The PDK used here is ASAP7 with modified .lib files: the timing, capacitance and power values were changed, while the .lef, .gds and wire RC files are unchanged. All results below are for the modified .lib, and differ from what the original PDK gives.

File: config.mk
export PLATFORM = asap7
export DESIGN_NAME = ifetch_unit
export DESIGN_NICKNAME = d
export VERILOG_FILES = /design/src/rtl/cpu_pkg.sv /design/src/rtl/ifetch_next_pc.sv /design/src/rtl/ifetch_unit.sv
export SDC_FILE = /design/constraint.sdc
export NUM_CORES = 1
export LEC_CHECK = 0
export BUFFER_PORTS_ARGS = -buffer_cell BUFx2_ASAP7_75t_R
export CORE_MARGIN = 2.5
export CORE_UTILIZATION = 50
export CORNER = TC
export CTS_CLUSTER_DIAMETER = 25
export DETAILED_ROUTE_END_ITERATION = 6
export PLACE_DENSITY = 0.78
export RECOVER_POWER = 25
export SYNTH_ARGS = -nofsm -noshare
export SYNTH_HDL_FRONTEND = slang
export SYNTH_HIERARCHICAL = 1
export SYNTH_MINIMUM_KEEP_SIZE = 0
export SYNTH_SLANG_ARGS = --single-unit
export TC_NLDM_LIB_FILES = /design/modified/asap7sc7p5t_AO_RVT_TT_nldm_211120.lib /design/modified/asap7sc7p5t_INVBUF_RVT_TT_nldm_220122.lib /design/modified/asap7sc7p5t_OA_RVT_TT_nldm_211120.lib /design/modified/asap7sc7p5t_SIMPLE_RVT_TT_nldm_211120.lib /design/modified/asap7sc7p5t_SEQ_RVT_TT_nldm_220123.lib
File: constraint.sdc
# times in ps, capacitances in fF
create_clock -name clk -period 1136 [get_ports clk]
set_input_delay 170.4 -clock clk [delete_from_list [all_inputs] [get_ports clk]]
set_output_delay 170.4 -clock clk [all_outputs]
set_load 1 [all_outputs]
File: src/rtl/cpu_pkg.sv
// Shared CPU definitions: fetch FSM states, primary opcode values and the NOP encoding.
package cpu_pkg;

  typedef enum logic {
    FETCH,
    HOLD
  } fetch_state_e;

  localparam logic [5:0] OP_RTYPE = 6'b000000;
  localparam logic [5:0] OP_J     = 6'b000010;
  localparam logic [5:0] OP_BEQ   = 6'b000100;
  localparam logic [5:0] OP_BNE   = 6'b000101;
  localparam logic [5:0] OP_LW    = 6'b100011;
  localparam logic [5:0] OP_SW    = 6'b101011;

  localparam logic [31:0] NOP = 32'h0000_0000;

endpackage

File: src/rtl/ifetch_next_pc.sv
// Next-PC selection: jump beats taken branch, which beats sequential fall-through.
module ifetch_next_pc (
  input  logic [31:0] pc_plus4,
  input  logic        branch_taken,
  input  logic [15:0] branch_imm,
  input  logic        jump,
  input  logic [25:0] jump_target,
  output logic [31:0] next_pc
);

  // Word offset, sign-extended and scaled to bytes.
  logic [31:0] br_off;
  assign br_off = {{14{branch_imm[15]}}, branch_imm, 2'b00};

  always_comb begin
    if (jump) begin
      next_pc = {pc_plus4[31:28], jump_target, 2'b00};
    end else if (branch_taken) begin
      next_pc = pc_plus4 + br_off;
    end else begin
      next_pc = pc_plus4;
    end
  end

endmodule

File: src/rtl/ifetch_unit.sv
// Instruction-fetch stage: requests one word per PC, holds it for the datapath until
// advance, then moves the PC to the sequential, branch or jump successor.
module ifetch_unit
  import cpu_pkg::*;
#(
  parameter logic [31:0] RESET_PC = 32'h0000_0000
) (
  input  logic        clk,
  input  logic        rst_n,
  output logic        o_imem_req,
  output logic [31:0] o_imem_addr,
  input  logic        i_imem_ready,
  input  logic [31:0] i_imem_rdata,
  output logic        o_instr_valid,
  output logic [31:0] o_instr,
  output logic [5:0]  o_opcode,
  output logic [31:0] o_pc,
  output logic [31:0] o_pc_plus4,
  input  logic        i_advance,
  input  logic        i_branch_taken,
  input  logic [15:0] i_branch_imm,
  input  logic        i_jump,
  input  logic [25:0] i_jump_target
);

  fetch_state_e state_q, state_d;
  logic [31:0]  pc_q, pc_d;
  logic [31:0]  instr_q, instr_d;
  logic         valid_q, valid_d;
  logic [31:0]  pc_plus4;
  logic [31:0]  next_pc;

  assign pc_plus4 = pc_q + 32'd4;

  ifetch_next_pc u_next_pc (
    .pc_plus4     (pc_plus4),
    .branch_taken (i_branch_taken),
    .branch_imm   (i_branch_imm),
    .jump         (i_jump),
    .jump_target  (i_jump_target),
    .next_pc      (next_pc)
  );

  always_ff @(posedge clk or negedge rst_n) begin
    if (!rst_n) begin
      state_q <= FETCH;
      pc_q    <= RESET_PC;
      instr_q <= NOP;
      valid_q <= 1'b0;
    end else begin
      state_q <= state_d;
      pc_q    <= pc_d;
      instr_q <= instr_d;
      valid_q <= valid_d;
    end
  end

  always_comb begin
    state_d = state_q;
    pc_d    = pc_q;
    instr_d = instr_q;
    valid_d = valid_q;
    unique case (state_q)
      FETCH: begin
        if (i_imem_ready) begin
          instr_d = i_imem_rdata;
          valid_d = 1'b1;
          state_d = HOLD;
        end
      end
      HOLD: begin
        if (i_advance) begin
          pc_d    = next_pc;
          valid_d = 1'b0;
          state_d = FETCH;
        end
      end
      default: state_d = FETCH;
    endcase
  end

  // Gating with rst_n drops the request the moment reset asserts, not at the next edge.
  always_comb begin
    o_imem_req    = rst_n && (state_q == FETCH);
    o_imem_addr   = {pc_q[31:2], 2'b00};
    o_instr_valid = valid_q;
    o_instr       = instr_q;
    o_opcode      = instr_q[31:26];
    o_pc          = pc_q;
    o_pc_plus4    = pc_plus4;
  end

endmodule

File: asap7_excerpts/config.mk
# Excerpt of asap7/config.mk
# The design's config.mk overrides what is set with ?=.
export DONT_USE_CELLS          = *x1p*_ASAP7* *xp*_ASAP7*
export DONT_USE_CELLS          += SDF* ICG*
export PLACE_DENSITY ?= 0.60
export MIN_ROUTING_LAYER       ?= M2
export MIN_CLK_ROUTING_LAYER   ?= M4
export MAX_ROUTING_LAYER       ?= M7
File: asap7_excerpts/tech.lef
# Excerpt of asap7/lef/asap7_tech_1x_201209.lef
LAYER M1
  TYPE ROUTING ;
  DIRECTION VERTICAL ;
  PITCH 0.036 ;
  WIDTH 0.018 ;
END M1
LAYER M2
  TYPE ROUTING ;
  DIRECTION HORIZONTAL ;
  WIDTH 0.018 ;
  PITCH 0.045 0.036 ;
END M2
LAYER M3
  TYPE ROUTING ;
  DIRECTION VERTICAL ;
  PITCH 0.036 ;
  WIDTH 0.018 ;
END M3
LAYER M4
  TYPE ROUTING ;
  DIRECTION HORIZONTAL ;
  PITCH 0.048 ;
  WIDTH 0.024 ;
END M4
LAYER M5
  TYPE ROUTING ;
  DIRECTION VERTICAL ;
  PITCH 0.048 ;
  WIDTH 0.024 ;
END M5
LAYER M6
  TYPE ROUTING ;
  DIRECTION HORIZONTAL ;
  PITCH 0.064 ;
  WIDTH 0.032 ;
END M6
LAYER M7
  TYPE ROUTING ;
  DIRECTION VERTICAL ;
  PITCH 0.064 ;
  WIDTH 0.032 ;
  TYPE ROUTING ;
  DIRECTION VERTICAL ;
END M7
# Excerpt of asap7/lef/asap7sc7p5t_28_R_1x_220121a.lef
SITE asap7sc7p5t
  CLASS CORE ;
  SIZE 0.054 BY 0.270 ;
END asap7sc7p5t
File: asap7_excerpts/setRC.tcl
# Excerpt of asap7/setRC.tcl
# kohm/um and fF/um, for estimates until the routed wires are extracted.
set_layer_rc -layer M2 -resistance 4.62311E-02 -capacitance 1.84542E-01
set_layer_rc -layer M3 -resistance 3.63251E-02 -capacitance 1.53955E-01
set_layer_rc -layer M4 -resistance 2.03083E-02 -capacitance 1.89434E-01
set_layer_rc -layer M5 -resistance 1.93005E-02 -capacitance 1.71593E-01
set_layer_rc -layer M6 -resistance 1.18619E-02 -capacitance 1.76146E-01
set_layer_rc -layer M7 -resistance 1.25311E-02 -capacitance 1.47030E-01
set_wire_rc -signal -resistance 3.23151E-02 -capacitance 1.73323E-01
set_wire_rc -clock -resistance 5.13971E-02 -capacitance 1.44549E-01
File: asap7_excerpts/modified/cells.lib
/* modified .lib: these are not the original PDK's values */
/* An excerpt, not the whole library; the values are the modified ones that the flow read. It holds,
   for a selection of cell families, the type with the most total area after synthesis of run 1.
   Some cells of the worst setup path after layout of run 1 are included. Delay tables are given for
   some arcs of that path, cut to the rows and columns near its slews and loads. The other tables
   are samples, cut to their first index points. All files have the units and conditions of the
   first. Other cells, attributes and tables are omitted. */
/* /design/modified/asap7sc7p5t_AO_RVT_TT_nldm_211120.lib (modified) */
library (asap7sc7p5t_AO_RVT_TT_nldm_211120) {
  delay_model : table_lookup;
  capacitive_load_unit (1,ff);
  leakage_power_unit : "1pW";
  time_unit : "1ps";
  voltage_unit : "1V";
  nom_voltage : 0.7;
  lu_table_template (delay_template_7x7_x1) {
    variable_1 : input_net_transition;
    variable_2 : total_output_net_capacitance;
  }
  power_lut_template (power_template_7x7_x1) {
    variable_1 : input_transition_time;
    variable_2 : total_output_net_capacitance;
  }
  cell (AO21x1_ASAP7_75t_R) {
    area : 0.08748;
    leakage_power () {
      value : 67.9465;
    }
    pin (Y) {
      direction : output;
      function : "(A1 * A2) + (B)";
      internal_power () {
        related_pin : "B";
        when : "(!A1 * !A2)";
        rise_power (power_template_7x7_x1) {
          index_1 ("5, 10");
          index_2 ("0.72, 1.44, 2.88");
          values ( \
            "0.082879, 0.0862033, 0.0889249", \
            "0.0794678, 0.0826043, 0.085426" \
          );
        }
      }
    }
    pin (A1) {
      direction : input;
      capacitance : 0.783995;
    }
    pin (A2) {
      direction : input;
      capacitance : 0.803728;
    }
    pin (B) {
      direction : input;
      capacitance : 0.804739;
    }
  }
  cell (AOI21x1_ASAP7_75t_R) {
    area : 0.11664;
    pin (Y) {
      direction : output;
      function : "(!A1 * !B) + (!A2 * !B)";
      timing () {
        related_pin : "A2";
        timing_sense : negative_unate;
        timing_type : combinational;
        cell_rise (delay_template_7x7_x1) {
          index_1 ("10, 20, 40");
          index_2 ("2.88, 5.76, 11.52");
          values ( \
            "22.3073, 34.7198, 59.4484", \
            "25.3271, 37.7341, 62.4593", \
            "30.9011, 43.6461, 68.389" \
          );
        }
      }
    }
    pin (A1) {
      direction : input;
      capacitance : 1.56865;
    }
    pin (A2) {
      direction : input;
      capacitance : 1.35824;
    }
    pin (B) {
      direction : input;
      capacitance : 1.59946;
    }
  }
}
/* /design/modified/asap7sc7p5t_INVBUF_RVT_TT_nldm_220122.lib (modified) */
library (asap7sc7p5t_INVBUF_RVT_TT_nldm_211120) {
  lu_table_template (delay_template_7x7_x1) {
    variable_1 : input_net_transition;
    variable_2 : total_output_net_capacitance;
  }
  cell (BUFx2_ASAP7_75t_R) {
    area : 0.0729;
    leakage_power () {
      value : 79.1271;
    }
    pin (Y) {
      direction : output;
      function : "A";
      timing () {
        related_pin : "A";
        timing_sense : positive_unate;
        timing_type : combinational;
        cell_rise (delay_template_7x7_x1) {
          index_1 ("80, 160");
          index_2 ("1.44, 2.88, 5.76");
          values ( \
            "40.5716, 44.6461, 51.7534", \
            "51.794, 56.225, 63.4486" \
          );
        }
      }
    }
    pin (A) {
      direction : input;
      capacitance : 0.582364;
    }
  }
  cell (INVx1_ASAP7_75t_R) {
    area : 0.04374;
    leakage_power () {
      value : 24.5562;
    }
    pin (Y) {
      direction : output;
      function : "!A";
      timing () {
        related_pin : "A";
        timing_sense : negative_unate;
        timing_type : combinational;
        cell_rise (delay_template_7x7_x1) {
          index_1 ("5, 10");
          index_2 ("0.72, 1.44");
          values ( \
            "4.76593, 6.79046", \
            "6.00256, 8.01497" \
          );
        }
      }
    }
    pin (A) {
      direction : input;
      capacitance : 0.768711;
    }
  }
}
/* /design/modified/asap7sc7p5t_OA_RVT_TT_nldm_211120.lib (modified) */
library (asap7sc7p5t_OA_RVT_TT_nldm_211120) {
  lu_table_template (delay_template_7x7_x1) {
    variable_1 : input_net_transition;
    variable_2 : total_output_net_capacitance;
  }
  cell (OAI21x1_ASAP7_75t_R) {
    area : 0.11664;
    leakage_power () {
      value : 54.6332;
    }
    pin (Y) {
      direction : output;
      function : "(!A1 * !A2) + (!B)";
      timing () {
        related_pin : "A1";
        timing_sense : negative_unate;
        timing_type : combinational;
        cell_rise (delay_template_7x7_x1) {
          index_1 ("5, 10, 20");
          index_2 ("0.72, 1.44, 2.88");
          values ( \
            "7.7487, 9.88605, 14.1279", \
            "8.88645, 11.0452, 15.3139", \
            "11.2464, 13.5173, 17.8007" \
          );
        }
      }
    }
    pin (A1) {
      direction : input;
      capacitance : 1.59073;
    }
    pin (A2) {
      direction : input;
      capacitance : 1.36207;
    }
    pin (B) {
      direction : input;
      capacitance : 1.78849;
    }
  }
}
/* /design/modified/asap7sc7p5t_SIMPLE_RVT_TT_nldm_211120.lib (modified) */
library (asap7sc7p5t_SIMPLE_RVT_TT_nldm_211120) {
  lu_table_template (delay_template_7x7_x1) {
    variable_1 : input_net_transition;
    variable_2 : total_output_net_capacitance;
  }
  power_lut_template (power_template_7x7_x1) {
    variable_1 : input_transition_time;
    variable_2 : total_output_net_capacitance;
  }
  cell (AND3x1_ASAP7_75t_R) {
    area : 0.08748;
    leakage_power () {
      value : 40.304;
    }
    pin (Y) {
      direction : output;
      function : "(A * B * C)";
      timing () {
        related_pin : "A";
        timing_sense : positive_unate;
        timing_type : combinational;
        cell_rise (delay_template_7x7_x1) {
          index_1 ("5, 10, 20");
          index_2 ("0.72, 1.44, 2.88");
          values ( \
            "21.4651, 25.1719, 31.5111", \
            "22.735, 26.4881, 32.7545", \
            "25.5438, 29.189, 35.5172" \
          );
        }
      }
      internal_power () {
        related_pin : "C";
        rise_power (power_template_7x7_x1) {
          index_1 ("5, 10, 20");
          index_2 ("0.72, 1.44, 2.88");
          values ( \
            "0.0807658, 0.084289, 0.0880757", \
            "0.0781099, 0.0814716, 0.085281", \
            "0.0741944, 0.0772445, 0.0791367" \
          );
        }
      }
    }
    pin (A) {
      direction : input;
      capacitance : 0.701808;
    }
    pin (B) {
      direction : input;
      capacitance : 0.658088;
    }
    pin (C) {
      direction : input;
      capacitance : 0.657225;
    }
  }
  cell (MAJx2_ASAP7_75t_R) {
    area : 0.13122;
    leakage_power () {
      value : 139.615;
    }
    pin (Y) {
      direction : output;
      function : "(A * B) + (A * C) + (B * C)";
      timing () {
        related_pin : "A";
        timing_sense : positive_unate;
        timing_type : combinational;
        cell_rise (delay_template_7x7_x1) {
          index_1 ("5, 10");
          index_2 ("1.44, 2.88");
          values ( \
            "22.6788, 26.703", \
            "24.2225, 28.2388" \
          );
        }
      }
    }
    pin (A) {
      direction : input;
      capacitance : 0.573713;
    }
    pin (B) {
      direction : input;
      capacitance : 1.0826;
    }
    pin (C) {
      direction : input;
      capacitance : 0.92065;
    }
  }
  cell (NAND2x1_ASAP7_75t_R) {
    area : 0.08748;
    leakage_power () {
      value : 34.6695;
    }
    pin (Y) {
      direction : output;
      function : "(!A) + (!B)";
      timing () {
        related_pin : "A";
        timing_sense : negative_unate;
        timing_type : combinational;
        cell_rise (delay_template_7x7_x1) {
          index_1 ("5, 10, 20");
          index_2 ("0.72, 1.44, 2.88");
          values ( \
            "8.61299, 11.0733, 15.8719", \
            "10.0368, 12.5778, 17.3604", \
            "13.0731, 15.5662, 20.4081" \
          );
        }
      }
    }
    pin (A) {
      direction : input;
      capacitance : 1.21793;
    }
    pin (B) {
      direction : input;
      capacitance : 1.21811;
    }
  }
  cell (NOR2x1_ASAP7_75t_R) {
    area : 0.08748;
    leakage_power () {
      value : 36.1076;
    }
    pin (Y) {
      direction : output;
      function : "(!A * !B)";
      timing () {
        related_pin : "A";
        timing_sense : negative_unate;
        timing_type : combinational;
        cell_rise (delay_template_7x7_x1) {
          index_1 ("5, 10");
          index_2 ("0.72, 1.44, 2.88");
          values ( \
            "7.21701, 9.39869, 13.6966", \
            "8.38622, 10.5851, 14.9054" \
          );
        }
      }
    }
    pin (A) {
      direction : input;
      capacitance : 1.17159;
    }
    pin (B) {
      direction : input;
      capacitance : 1.1901;
    }
  }
  cell (OR3x1_ASAP7_75t_R) {
    area : 0.08748;
    pin (Y) {
      direction : output;
      function : "(A) + (B) + (C)";
      timing () {
        related_pin : "A";
        timing_sense : positive_unate;
        timing_type : combinational;
        cell_fall (delay_template_7x7_x1) {
          index_1 ("20, 40");
          index_2 ("2.88, 5.76, 11.52");
          values ( \
            "28.1928, 35.6154, 49.4021", \
            "32.2372, 39.6397, 53.4494" \
          );
        }
      }
      timing () {
        related_pin : "C";
        timing_sense : positive_unate;
        timing_type : combinational;
        cell_fall (delay_template_7x7_x1) {
          index_1 ("20, 40, 80");
          index_2 ("1.44, 2.88, 5.76");
          values ( \
            "25.0231, 29.2895, 36.7026", \
            "27.7039, 31.9998, 39.3921", \
            "31.6169, 36.062, 43.5827" \
          );
        }
      }
    }
    pin (A) {
      direction : input;
      capacitance : 0.585594;
    }
    pin (B) {
      direction : input;
      capacitance : 0.547531;
    }
    pin (C) {
      direction : input;
      capacitance : 0.547815;
    }
  }
  cell (OR4x1_ASAP7_75t_R) {
    area : 0.10206;
    leakage_power () {
      value : 48.8548;
    }
    pin (Y) {
      direction : output;
      function : "(A) + (B) + (C) + (D)";
    }
    pin (A) {
      direction : input;
      capacitance : 0.590213;
    }
    pin (B) {
      direction : input;
      capacitance : 0.546336;
    }
    pin (C) {
      direction : input;
      capacitance : 0.542299;
    }
    pin (D) {
      direction : input;
      capacitance : 0.56156;
    }
  }
  cell (OR5x1_ASAP7_75t_R) {
    area : 0.11664;
    pin (Y) {
      direction : output;
      function : "(A) + (B) + (C) + (D) + (E)";
      timing () {
        related_pin : "A";
        timing_sense : positive_unate;
        timing_type : combinational;
        cell_fall (delay_template_7x7_x1) {
          index_1 ("40, 80");
          index_2 ("1.44, 2.88, 5.76");
          values ( \
            "35.5951, 40.8049, 49.474", \
            "42.2785, 47.5988, 56.2835" \
          );
        }
      }
    }
    pin (A) {
      direction : input;
      capacitance : 0.511494;
    }
    pin (B) {
      direction : input;
      capacitance : 0.46497;
    }
    pin (C) {
      direction : input;
      capacitance : 0.463326;
    }
    pin (D) {
      direction : input;
      capacitance : 0.46395;
    }
    pin (E) {
      direction : input;
      capacitance : 0.500885;
    }
  }
  cell (TIEHIx1_ASAP7_75t_R) {
    area : 0.04374;
    leakage_power () {
      value : 0.429648;
    }
    pin (H) {
      direction : output;
      function : "1";
    }
  }
  cell (XNOR2x2_ASAP7_75t_R) {
    area : 0.16038;
    leakage_power () {
      value : 99.3455;
    }
    pin (Y) {
      direction : output;
      function : "(A * B) + (!A * !B)";
      timing () {
        related_pin : "A";
        timing_sense : positive_unate;
        timing_type : combinational;
        when : "B";
        cell_rise (delay_template_7x7_x1) {
          index_1 ("5, 10, 20");
          index_2 ("1.44, 2.88");
          values ( \
            "15.4174, 18.0193", \
            "16.2303, 18.8319", \
            "17.8131, 20.4061" \
          );
        }
      }
    }
    pin (A) {
      direction : input;
      capacitance : 0.992108;
    }
    pin (B) {
      direction : input;
      capacitance : 0.959155;
    }
  }
}
/* /design/modified/asap7sc7p5t_SEQ_RVT_TT_nldm_220123.lib (modified) */
library (asap7sc7p5t_SEQ_RVT_TT_nldm_220123) {
  lu_table_template (delay_template_7x7) {
    variable_1 : input_net_transition;
    variable_2 : total_output_net_capacitance;
  }
  power_lut_template (passive_power_template_7x1) {
    variable_1 : input_transition_time;
  }
  cell (DFFASRHQNx1_ASAP7_75t_R) {
    area : 0.37908;
    leakage_power () {
      value : 129.85;
    }
    pin (QN) {
      direction : output;
      function : "IQN";
      timing () {
        related_pin : "CLK";
        timing_sense : non_unate;
        timing_type : rising_edge;
        cell_fall (delay_template_7x7) {
          index_1 ("20, 40");
          index_2 ("5.76, 11.52");
          values ( \
            "78.8787, 98.7703", \
            "84.0966, 104.002" \
          );
        }
      }
    }
    pin (CLK) {
      direction : input;
      capacitance : 0.560108;
      internal_power () {
        when : "(!D * !RESETN * !SETN * !QN)";
        rise_power (passive_power_template_7x1) {
          index_1 ("5, 10");
          values ( \
            "0.242983, 0.240338" \
          );
        }
      }
    }
    pin (D) {
      direction : input;
      capacitance : 0.679632;
    }
    pin (RESETN) {
      direction : input;
      capacitance : 0.895146;
    }
    pin (SETN) {
      direction : input;
      capacitance : 1.30613;
    }
    ff (IQN,IQNN) {
      clear : "!SETN";
      clocked_on : "CLK";
      next_state : "!D";
      preset : "!RESETN";
    }
  }
}
# results with the modified .lib
Use of the excerpt's cells after synthesis of run 1

Instances and area:

| cell type                     | count | area (µm²) |
|---|---|---|
| DFFASRHQNx1                   | 66    | 25.019 |
| AO21x1                        | 113   | 9.885 |
| AND3x1                        | 88    | 7.698 |
| BUFx2                         | 91    | 6.634 |
| XNOR2x2                       | 37    | 5.934 |
| INVx1                         | 83    | 3.630 |
| OR4x1                         | 25    | 2.552 |
| NAND2x1                       | 29    | 2.537 |
| OR3x1                         | 29    | 2.537 |
| OAI21x1                       | 21    | 2.449 |
| AOI21x1                       | 11    | 1.283 |
| NOR2x1                        | 13    | 1.137 |
| MAJx2                         | 8     | 1.050 |
| OR5x1                         | 6     | 0.700 |
| TIEHIx1                       | 1     | 0.044 |
| types not in the excerpt (30) | 199   | 23.663 |
| all cells                     | 820   | 96.753 |

Cell delays on the worst setup path of the routed design of run 1

Loads are pin plus wire capacitance. Wire resistance can move a delay away from a plain table lookup.

Path kind: reg-to-output
Clock arrival at the launching flip-flop: 76.0 ps

Arcs:

| cell type   | timing arc | edge in and out | input wire delay (ps) | slew at the input (ps) | load (fF) | cell delay (ps) | arrival at the output (ps) |
|---|---|---|---|---|---|---|---|
| DFFASRHQNx1 | CLK->QN    | rise->fall      | 0.0                   | 29.4                   | 8.56      | 89.8            | 165.9 |
| OR5x1       | A->Y       | fall->fall      | 1.8                   | 73.1                   | 5.53      | 53.7            | 221.4 |
| OR3x1       | A->Y       | fall->fall      | 1.1                   | 37.9                   | 11.39     | 51.0            | 273.5 |
| OR3x1       | C->Y       | fall->fall      | 3.0                   | 64.5                   | 3.44      | 35.8            | 312.3 |
| OR3x1       | C->Y       | fall->fall      | 0.2                   | 23.0                   | 2.38      | 28.1            | 340.7 |
| AOI21x1     | A2->Y      | fall->rise      | 0.2                   | 17.4                   | 10.62     | 55.9            | 396.8 |
| BUFx2       | A->Y       | rise->rise      | 4.2                   | 115.1                  | 1.32      | 45.1            | 446.0 |

Arrival: 446.2 ps
Data required time: 965.6 ps
Slack: 519.4 ps

# results with the modified .lib
==> results of run 1 <==
==> cells by family (layout without fill, tap and decap cells) <==
| logic type | count (synthesis) | count (layout) | synth area share, % |
|---|---|---|---|
| flip-flops | 66 | 66 | 25.9 |
| other | 2 | 68 | 0.0904 |
| AO/OA/AOI/OAI | 209 | 209 | 22.9 |
| AND/OR/NAND/NOR | 281 | 281 | 26.7 |
| buffers and inverters | 185 | 317 | 11.8 |
| adder cells (fa/ha/maj) | 9 | 9 | 1.30 |
| XOR/XNOR | 68 | 68 | 11.3 |
==> metal layers <==
| metal | track usage (%) | wire, um | share of wire (%) | up-vias |
|---|---|---|---|---|
| M1 | - | - | - | 3099 |
| M2 | 18.0 | 926 | 33 | 4360 |
| M3 | 16.7 | 1230 | 44 | 637 |
| M4 | 5.07 | 419 | 15 | 150 |
| M5 | 4.22 | 201 | 7.3 | 2 |
| M6 | 0 | 0 | 0 | 0 |
| M7 | 0 | 0 | 0 | - |
==> flip-flops by register name, summed over array words and instances (netlist names) <==
| name | count |
|---|---|
| o_instr | 32 |
| o_instr_valid | 1 |
| o_pc | 32 |
| state_q | 1 |
==> cell type report <==
cell class | count | share of cell area [%]
clock buffer | 10 | 0.923
clock inverter | 6 | 0.429
inverter | 83 | 3.24
multi-input combinational | 567 | 53.6
sequential | 66 | 22.3
tap | 100 | 2.60
tie | 68 | 2.65
timing repair buffer | 218 | 14.2
==> worst paths after layout <==
kind                                            from                   endpoint  slack (ps)  cells after the start
min                        o_instr_valid$_DFFE_PN0P_  o_instr_valid$_DFFE_PN0P_          61                      1
max in group asynchronous                      rst_n       o_pc[18]$_DFFE_PN0P_         827                      2
min reg2reg                o_instr_valid$_DFFE_PN0P_  o_instr_valid$_DFFE_PN0P_          61                      1
max reg2reg                      o_pc[2]$_DFFE_PN0P_       o_pc[29]$_DFFE_PN0P_         543                     14
max                              o_pc[2]$_DFFE_PN0P_             o_pc_plus4[23]         519                      6
min in group asynchronous                      rst_n    o_instr[11]$_DFFE_PN0P_         116                      1
==> synth_stat cells, types with 2 or more instances <==
cell | instances | area share (%)
AND2x2 | 52 | 4.7
AND3x1 | 88 | 8.0
AND4x1 | 17 | 1.8
AND5x1 | 5 | 0.60
AO21x1 | 113 | 10
AO221x1 | 6 | 0.90
AO221x2 | 2 | 0.33
AO22x1 | 10 | 1.4
AO31x2 | 3 | 0.72
AO32x1 | 3 | 0.36
AOI21x1 | 11 | 1.3
BUFx2 | 91 | 6.9
BUFx3 | 5 | 0.45
BUFx4f | 3 | 0.36
BUFx6f | 2 | 0.30
DFFASRHQNx1 | 66 | 26
INVx1 | 83 | 3.8
MAJx2 | 8 | 1.1
NAND2x1 | 29 | 2.6
NAND3x1 | 2 | 0.33
NOR2x1 | 13 | 1.2
NOR3x1 | 2 | 0.33
OA211x2 | 8 | 0.96
OA21x2 | 21 | 2.2
OA22x2 | 3 | 0.45
OA31x2 | 2 | 0.45
OAI21x1 | 21 | 2.5
OR2x2 | 12 | 1.1
OR3x1 | 29 | 2.6
OR4x1 | 25 | 2.6
OR5x1 | 6 | 0.72
XNOR2x1 | 3 | 0.54
XNOR2x2 | 37 | 6.1
XOR2x2 | 28 | 4.6
==> through the flow <==
stage               utilization (%)  area (sq um)
floorplan                         -          99.6
detailed placement             59.3           111
finish                         60.1           112
CTS                            60.1           112
global placement               59.3           111
global route                   60.1           112
==> worst max-delay path, cell delays in order (launching register included) <==
cell and delay, ps:
DFFASRHQNx1 90, OR5x1 54, OR3x1 51, OR3x1 36, OR3x1 28, AOI21x1 56
BUFx2 45
==> power groups by stage <==
stage / registers, uW / logic, uW / clock network [uW]
finish: 94.8 / 349 / 56.2
global route: 96.0 / 365 / 59.5
CTS: 94.6 / 351 / 56.8
detailed placement: 96.2 / 350 / 0
global placement: 95.9 / 349 / 0
floorplan: 93.9 / 279 / 0
==> out/metrics.yaml, run 1 <==
relSlewSlack_pct: 14.5
arrival_ps: 446
yosys.cell_types.count: 45
start_kind: "flip-flop"
worst_slack_ps: 519
layout-drive-gt1-share_pct: 40.8
cp-end-kind: "output pin"
intPower_uw: 265
drt-total-wl_um: 2770
ant_nets: 0
switching_share_pct: 47.0
start_util_pct: 51.8
nFillCells: 1126
row_count: 50
max_slew.worst_pin.slew_ps: 274
hpwl_um: 2190
fin_skew_ps: 6.48
ys_seq_area_share_pct: 25.9
cts_tree: "done"
finalPower_uw: 500
cp_max_fo: 12
place_congestion: 0.569
grt_pass1_vias: 7414
fin_nets: 1094
pre_cts_ws_ps: 480
drt_iter0_markers: 178
power.net_switching_uw: 235
p_per_area_nw_per_um2: 4460
seqCellArea_sq_um: 25.0
power_frac_clock_pct: 11.2
grt_max_degree: 51
vias: 8248
period_minus_slack_ps: 617
numCtsBuffers: 9
clk_pin_slew_ps: 32
cts_hold_buf: 0
rsz0062_at_grt: "false"
status: "finished, final reports clean"
fin_tns_setup_ps: 0
dr.pass1.iters: 4
ys_ff_latch: 66
boundaryPins: 216
die_y_um: 18.9
critical_path_class: "flip-flop to output pin"
ctsResizeCount: 0
syn_avg_cell_area_sq_um: 0.118
clock-sinks: 66
syn_to_final_growth_pct: 16.0
hold_ws_ps: 61.4
multiInputGateArea_sq_um: 60.2
clock_path_buffers: 2
peakVddDrop_v: 0.00136
worstHoldPathType: "flip-flop to flip-flop"
io_buffers: 213
via_per_inst: 7.38
die_w_um: 18.9
final-instance-count-excl-fill: 1118
synthArstFlopShare_pct: 100
drc: 0
worstPathRequired_ps: 966
maxCapViolCount: 0
postCtsSetupBuffers: 0
final_cell_mix: "214 x BUFx2, 113 x AO21x1, 88 x AND3x1, 83 x INVx1"
htreeDepth: 3
grt_overflow: 0
fp.coreArea_sq_um: 187
netlist_area_sq_um: 96.8
grtUsageTotal_pct: 8.92
routedWlPerCell_um: 2.48
final_common_cell: "BUFx2"
dpl.cell_count: 1102
slew_viol_final: 0
clkLatencyLatePin_ps: 78
synth_top_flop_cell: "DFFASRHQNx1"
clock-root-buffer: "BUFx4"
design.die.area_sq_um: 358
syn_inst: 820
p_leak_uw: 0.0394
yosysWarnings: 33
hold_violations: 0
seqPwrFrac_pct: 18.9
timing.final.crit_share_pct: 54.3
setup_viol: 0
grt_pass1_wl_um: 4120
fmax_mhz: 1620
combPwrFrac_pct: 69.8
diodes: 0
Note: power is estimated with default switching activity, not from simulation.
==> run 2: changes to the inputs <==
clock period = 575 ps   (was 1136 ps; I/O delays follow)
# results with the modified .lib
==> run 2 against run 1 <==
  * Clock-buffer cell count up 1
  * Clock power is 90% higher
  * Design area increased by 0.47%
  * Utilization up 0.28 points
  * Worst hold slack worse by 13 ps
  * Worst setup slack lost 480 ps
  * Register-to-register slack got worse by 500 ps
  * Power grew 97%
  * Via count up 0.70%
  * Non-clock buffer count up 6
  * Clock skew decreased by 1.0 ps
  * Critical endpoint is now o_pc[31]$_DFFE_PN0P_
==> out/metrics.yaml, run 2 (synthesized netlist as in run 1, its figures left out) <==
status: "finished, final reports clean"  # unchanged
worst_slack_ps: 40.8  # was 519 ps
clkLatencyLatePin_ps: 75  # was 78 ps
p_leak_uw: 0.0399  # was 0.0394 uW
fin_skew_ps: 5.43  # was 6.48 ps
use_m3_pct: 16.9  # was 16.7%
cts_tree: "done"  # unchanged
ctsResizeCount: 0  # unchanged
worstHoldPathType: "input pin to flip-flop"  # was flip-flop to flip-flop
grt_overflow: 0  # unchanged
start_util_pct: 51.8  # unchanged
busiest_layer: "M2"  # unchanged
vias: 8306  # was 8248
grt_pass1_wl_um: 4180  # was 4120 um
start_kind: "flip-flop"  # unchanged
critical_path_class: "flip-flop to flip-flop"  # was flip-flop to output pin
crit_family: "compound AO/OA/AOI/OAI gates"  # was simple AND/OR/NAND/NOR gates
setup_viol: 0  # unchanged
cp_max_fo: 17  # was 12
ant_nets: 0  # unchanged
hold_violations: 0  # unchanged
m2_usage_pct: 18.7  # was 18.0%
p_per_area_nw_per_um2: 8760  # was 4460 nW/um^2
fin_tns_setup_ps: 0  # unchanged
fp.coreArea_sq_um: 187  # unchanged
final-instance-count-excl-fill: 1124  # was 1118
clock-root-buffer: "BUFx4"  # unchanged
die_w_um: 18.9  # unchanged
slowest_delay_ps: 70  # was 90 ps
via_per_inst: 7.39  # was 7.38
boundaryPins: 216  # unchanged
final_common_cell: "BUFx2"  # unchanged
drt_iter0_markers: 234  # was 178
die_y_um: 18.9  # unchanged
nFillCells: 1107  # was 1126
clock-sinks: 66  # unchanged
hpwl_um: 2230  # was 2190 um
place_congestion: 0.579  # was 0.569
fin_nets: 1100  # was 1094
relSlewSlack_pct: 34.7  # was 14.5%
use_m4_pct: 5.09  # was 5.07%
dr.pass1.iters: 4  # unchanged
htreeDepth: 3  # unchanged
slew_viol_final: 0  # unchanged
postCtsSetupBuffers: 0  # unchanged
drc: 0  # unchanged
design.die.area_sq_um: 358  # unchanged
grtUsageTotal_pct: 9.01  # was 8.92%
clock_path_buffers: 2  # unchanged
rsz0062_at_grt: "false"  # unchanged
drt-total-wl_um: 2780  # was 2770 um
diodes: 0  # unchanged
clk_pin_slew_ps: 29  # was 32 ps
arrival_ps: 592  # was 446 ps
io_buffers: 213  # unchanged
max_slew.worst_pin.slew_ps: 209  # was 274 ps
worst-path-buf-inv: 0  # was 1
grt_pass1_vias: 7543  # was 7414
cts_hold_buf: 0  # unchanged
peakVddDrop_v: 0.00264  # was 0.00136 V
fmax_mhz: 1870
critical-path-slowest-cell: "DFFASRHQNx1"  # unchanged
row_count: 50  # unchanged
numCtsBuffers: 9  # unchanged
final_cell_mix: "215 x BUFx2, 113 x AO21x1, 88 x AND3x1, 83 x INVx1"  # was 214 x BUFx2, 113 x AO21x1, 88 x AND3x1, 83 x INVx1
worstPathRequired_ps: 632  # was 966 ps
path_common_cell: "OR3x1"  # unchanged
path_cells: "OR5x1 -> OR3x1 -> OR3x1 -> AND2x2 -> AO221x1 -> AO21x1 -> OA211x2 -> AO221x1 -> OA211x2 -> OA21x2 -> OR3x1 -> XNOR2x1 -> AND3x1 -> AO21x1"  # was OR5x1 -> OR3x1 -> OR3x1 -> OR3x1 -> AOI21x1 -> BUFx2
grt_max_degree: 50  # was 51
maxCapViolCount: 0  # unchanged
cp-end-kind: "flip-flop"  # was output pin
dpl.cell_count: 1108  # was 1102
period_minus_slack_ps: 534
pre_cts_ws_ps: 46.9  # was 480 ps
layout-drive-gt1-share_pct: 41.1  # was 40.8%
syn_to_final_growth_pct: 16.5  # was 16.0%
timing.final.crit_share_pct: 92.9
routedWlPerCell_um: 2.47  # was 2.48 um
==> run 2: report_power, final <==
part	total, uW	switching, uW	internal, uW
Combinational	695	369	325
Clock	107	56.3	50.3
Sequential	186	35.4	151
Total	988	461	527
==> run 2: per-layer routing <==
layer,up-vias,wire (um)
M7,-,0
M6,0,0
M5,0,188
M4,137,409
M3,640,1240
M2,4418,940
M1,3111,-
==> run 2: cell type report <==
cell class	count	area, sq um	share of cell area, %
clock buffer	11	1.11	0.983
clock inverter	5	0.350	0.310
inverter	83	3.63	3.22
multi-input combinational	567	60.2	53.4
sequential	66	25.0	22.2
tap	100	2.92	2.59
tie	68	2.97	2.64
timing repair buffer	224	16.5	14.7
==> run 2: path summary, 6_finish.rpt <==
kind | startpoint | end | slack [ps] | depth (start not counted)
setup / recovery | o_pc[3]$_DFFE_PN0P_ | o_pc[31]$_DFFE_PN0P_ | 41 | 14
hold / removal | i_imem_rdata[4] | o_instr[4]$_DFFE_PN0P_ | 48 | 3
setup reg to reg | o_pc[3]$_DFFE_PN0P_ | o_pc[31]$_DFFE_PN0P_ | 41 | 14
hold reg to reg | o_instr_valid$_DFFE_PN0P_ | o_instr_valid$_DFFE_PN0P_ | 63 | 1
max in group asynchronous | rst_n | o_instr[20]$_DFFE_PN0P_ | 338 | 2
min in group asynchronous | rst_n | o_instr[11]$_DFFE_PN0P_ | 51 | 1
==> run 2: stage by stage <==
| step | hold slack (ps) | total power, uW | utilization (%) | instance area (sq um) |
|---|---|---|---|---|
| detailed placement | 63.4 | 885 | 59.6 | 111 |
| finish | 48.1 | 988 | 60.4 | 113 |
| global placement | 62.1 | 880 | 59.6 | 111 |
| floorplan | 59.5 | 737 | - | 99.6 |
| global route | 42.4 | 1030 | 60.4 | 113 |
| CTS | 32.6 | 991 | 60.4 | 113 |
==> run 2: worst register-to-register path: stages (launching register included) <==
cell	delay, ps
DFFASRHQNx1	70
OR5x1	46
OR3x1	37
OR3x1	30
AND2x2	45
AO221x1	49
AO21x1	32
OA211x2	32
AO221x1	43
OA211x2	36
OA21x2	18
OR3x1	25
XNOR2x1	10
AND3x1	25
AO21x1	20
==> run 3: changes to the inputs <==
CORE_UTILIZATION = 55   (was 50)
PLACE_DENSITY = 0.84   (was 0.78)
# results with the modified .lib
==> run 3 against run 2 <==
  * Largest power group unchanged
  * Largest cell class unchanged
  * Clock power barely moved
  * Non-clock buffer count fell by 1
  * Worst hold slack worse by 26 ps
==> out/metrics.yaml, run 3 (synthesized netlist as in run 1, its figures left out) <==
postCtsSetupBuffers: 0  # unchanged
boundaryPins: 216  # unchanged
cts_tree: "done"  # unchanged
slowest_delay_ps: 70  # about the same
grt_overflow: 0  # unchanged
vias: 8449  # was 8306
final_cell_mix: "215 x BUFx2, 113 x AO21x1, 88 x AND3x1, 83 x INVx1"  # unchanged
critical_path_class: "flip-flop to flip-flop"  # unchanged
slew_viol_final: 0  # unchanged
finalPower_uw: 990  # was 988 uW
row_count: 48  # was 50
fp.coreArea_sq_um: 171  # was 187 sq um
fmax_mhz: 1800  # was 1870 MHz
drt_iter0_markers: 197  # was 234
critical-path-slowest-cell: "DFFASRHQNx1"  # unchanged
worst-path-buf-inv: 0  # unchanged
design.die.area_sq_um: 334  # was 358 sq um
final-instance-count-excl-fill: 1119  # was 1124
final_common_cell: "BUFx2"  # unchanged
ant_nets: 0  # unchanged
grt_pass1_vias: 7605  # was 7543
drc: 0  # unchanged
htreeDepth: 3  # unchanged
numCtsBuffers: 9  # unchanged
cp-end-kind: "flip-flop"  # unchanged
max_slew.worst_pin.slew_ps: 317  # was 209 ps
cts_hold_buf: 0  # unchanged
p_per_area_nw_per_um2: 8810  # was 8760 nW/um^2
maxCapViolCount: 0  # unchanged
worstPathRequired_ps: 632  # about the same
p_leak_uw: 0.0397  # was 0.0399 uW
fin_nets: 1099  # was 1100
clock-sinks: 66  # unchanged
post_dp_cell_area_sq_um: 111  # about the same
hold_violations: 0  # unchanged
hpwl_um: 2220  # was 2230 um
fin_tns_setup_ps: 0  # unchanged
ctsResizeCount: 0  # unchanged
start_util_pct: 56.7  # was 51.8%
arrival_ps: 611  # was 592 ps
place_congestion: 0.579  # about the same
die_y_um: 18.3  # was 18.9 um
io_buffers: 213  # unchanged
period_minus_slack_ps: 555  # was 534 ps
dpl.cell_count: 1103  # was 1108
design_area_sq_um: 112  # was 113 sq um
crit_family: "compound AO/OA/AOI/OAI gates"  # unchanged
relSlewSlack_pct: 1.07  # was 34.7%
grt_max_degree: 55  # was 50
peakVddDrop_v: 0.00245  # was 0.00264 V
grtUsageTotal_pct: 9.50  # was 9.01%
drt-total-wl_um: 2740  # was 2780 um
nFillCells: 1037  # was 1107
routedWlPerCell_um: 2.45  # was 2.47 um
dr.pass1.iters: 4  # unchanged
worstHoldPathType: "input pin to async pin"  # was input pin to flip-flop
status: "finished, final reports clean"  # unchanged
clock-root-buffer: "BUFx4"  # unchanged
layout-drive-gt1-share_pct: 41.1  # about the same
clock_path_buffers: 2  # unchanged
clk_pin_slew_ps: 29  # about the same
die_w_um: 18.3  # was 18.9 um
rsz0062_at_grt: "false"  # unchanged
path_cells: "OR5x1 -> OR3x1 -> OR3x1 -> AND2x2 -> AO221x1 -> AO21x1 -> OA211x2 -> AO221x1 -> OA211x2 -> OA21x2 -> OR3x1 -> XNOR2x1 -> AND3x1 -> AO21x1"  # unchanged
start_kind: "flip-flop"  # unchanged
path_common_cell: "OR3x1"  # unchanged
setup_viol: 0  # unchanged
syn_to_final_growth_pct: 16.2  # was 16.5%
clkLatencyLatePin_ps: 75  # about the same
via_per_inst: 7.55  # was 7.39
diodes: 0  # unchanged
cp_max_fo: 17  # unchanged
timing.final.crit_share_pct: 96.4  # was 92.9%
hold_ws_ps: 22.6  # was 48.1 ps
grt_pass1_wl_um: 4130  # was 4180 um
fin_skew_ps: 5.37  # was 5.43 ps
[run 3: final timing paths]
kind                       cells past startpoint  slack, ps                      start                   endpoint
hold reg to reg                                1         61  o_instr_valid$_DFFE_PN0P_  o_instr_valid$_DFFE_PN0P_
setup reg to reg                              14         20        o_pc[3]$_DFFE_PN0P_       o_pc[31]$_DFFE_PN0P_
hold / removal                                 1         23                      rst_n     o_instr[8]$_DFFE_PN0P_
setup / recovery                              14         20        o_pc[3]$_DFFE_PN0P_       o_pc[31]$_DFFE_PN0P_
min in group clk                               3         48           i_imem_rdata[10]    o_instr[10]$_DFFE_PN0P_
max in group asynchronous                      2        355                      rst_n       o_pc[21]$_DFFE_PN0P_
[run 3: stage by stage]
stage / util (%) / setup WS (ps)
global placement: 65.0 / 38.6
detailed placement: 65.0 / 29.8
finish: 65.9 / 20.5
global route: 65.9 / 9.01
CTS: 65.9 / 25.9
floorplan: - / 19.6
[run 3: routing by layer]
metal / up-vias / routed length [um] / part of all wire (%) / global-route usage (%)
M1: 3108 / - / - / -
M2: 4474 / 914 / 33 / 19.3
M3: 734 / 1210 / 44 / 17.5
M4: 133 / 425 / 15 / 5.61
M5: 0 / 197 / 7.2 / 4.35
M6: 0 / 0 / 0 / 0
M7: - / 0 / 0 / 0
[run 3: power breakdown]
group	total, uW	internal, uW	switching (uW)	leakage (uW)
registers	185	151	34.1	0.00500
clock network	106	50.3	56.0	0.000914
logic	699	326	373	0.0338
[run 3: worst reg2reg max path, delay by kind of cell, from the launching register on]
kind	cells	stage delay, ps
compound gates	7	235
xor+xnor	1	10
simple gates	6	223
flops	1	70
[run 3: cell type report]
cell class / count / area [sq um] / share of cell area, %
Timing Repair Buffer: 223 / 16.4 / 14.6
Tie cell: 68 / 2.97 / 2.64
Sequential cell: 66 / 25.0 / 22.2
Clock inverter: 5 / 0.350 / 0.311
Inverter: 83 / 3.63 / 3.23
Clock buffer: 11 / 1.11 / 0.985
Tap cell: 96 / 2.80 / 2.49
Multi-Input combinational cell: 567 / 60.2 / 53.5
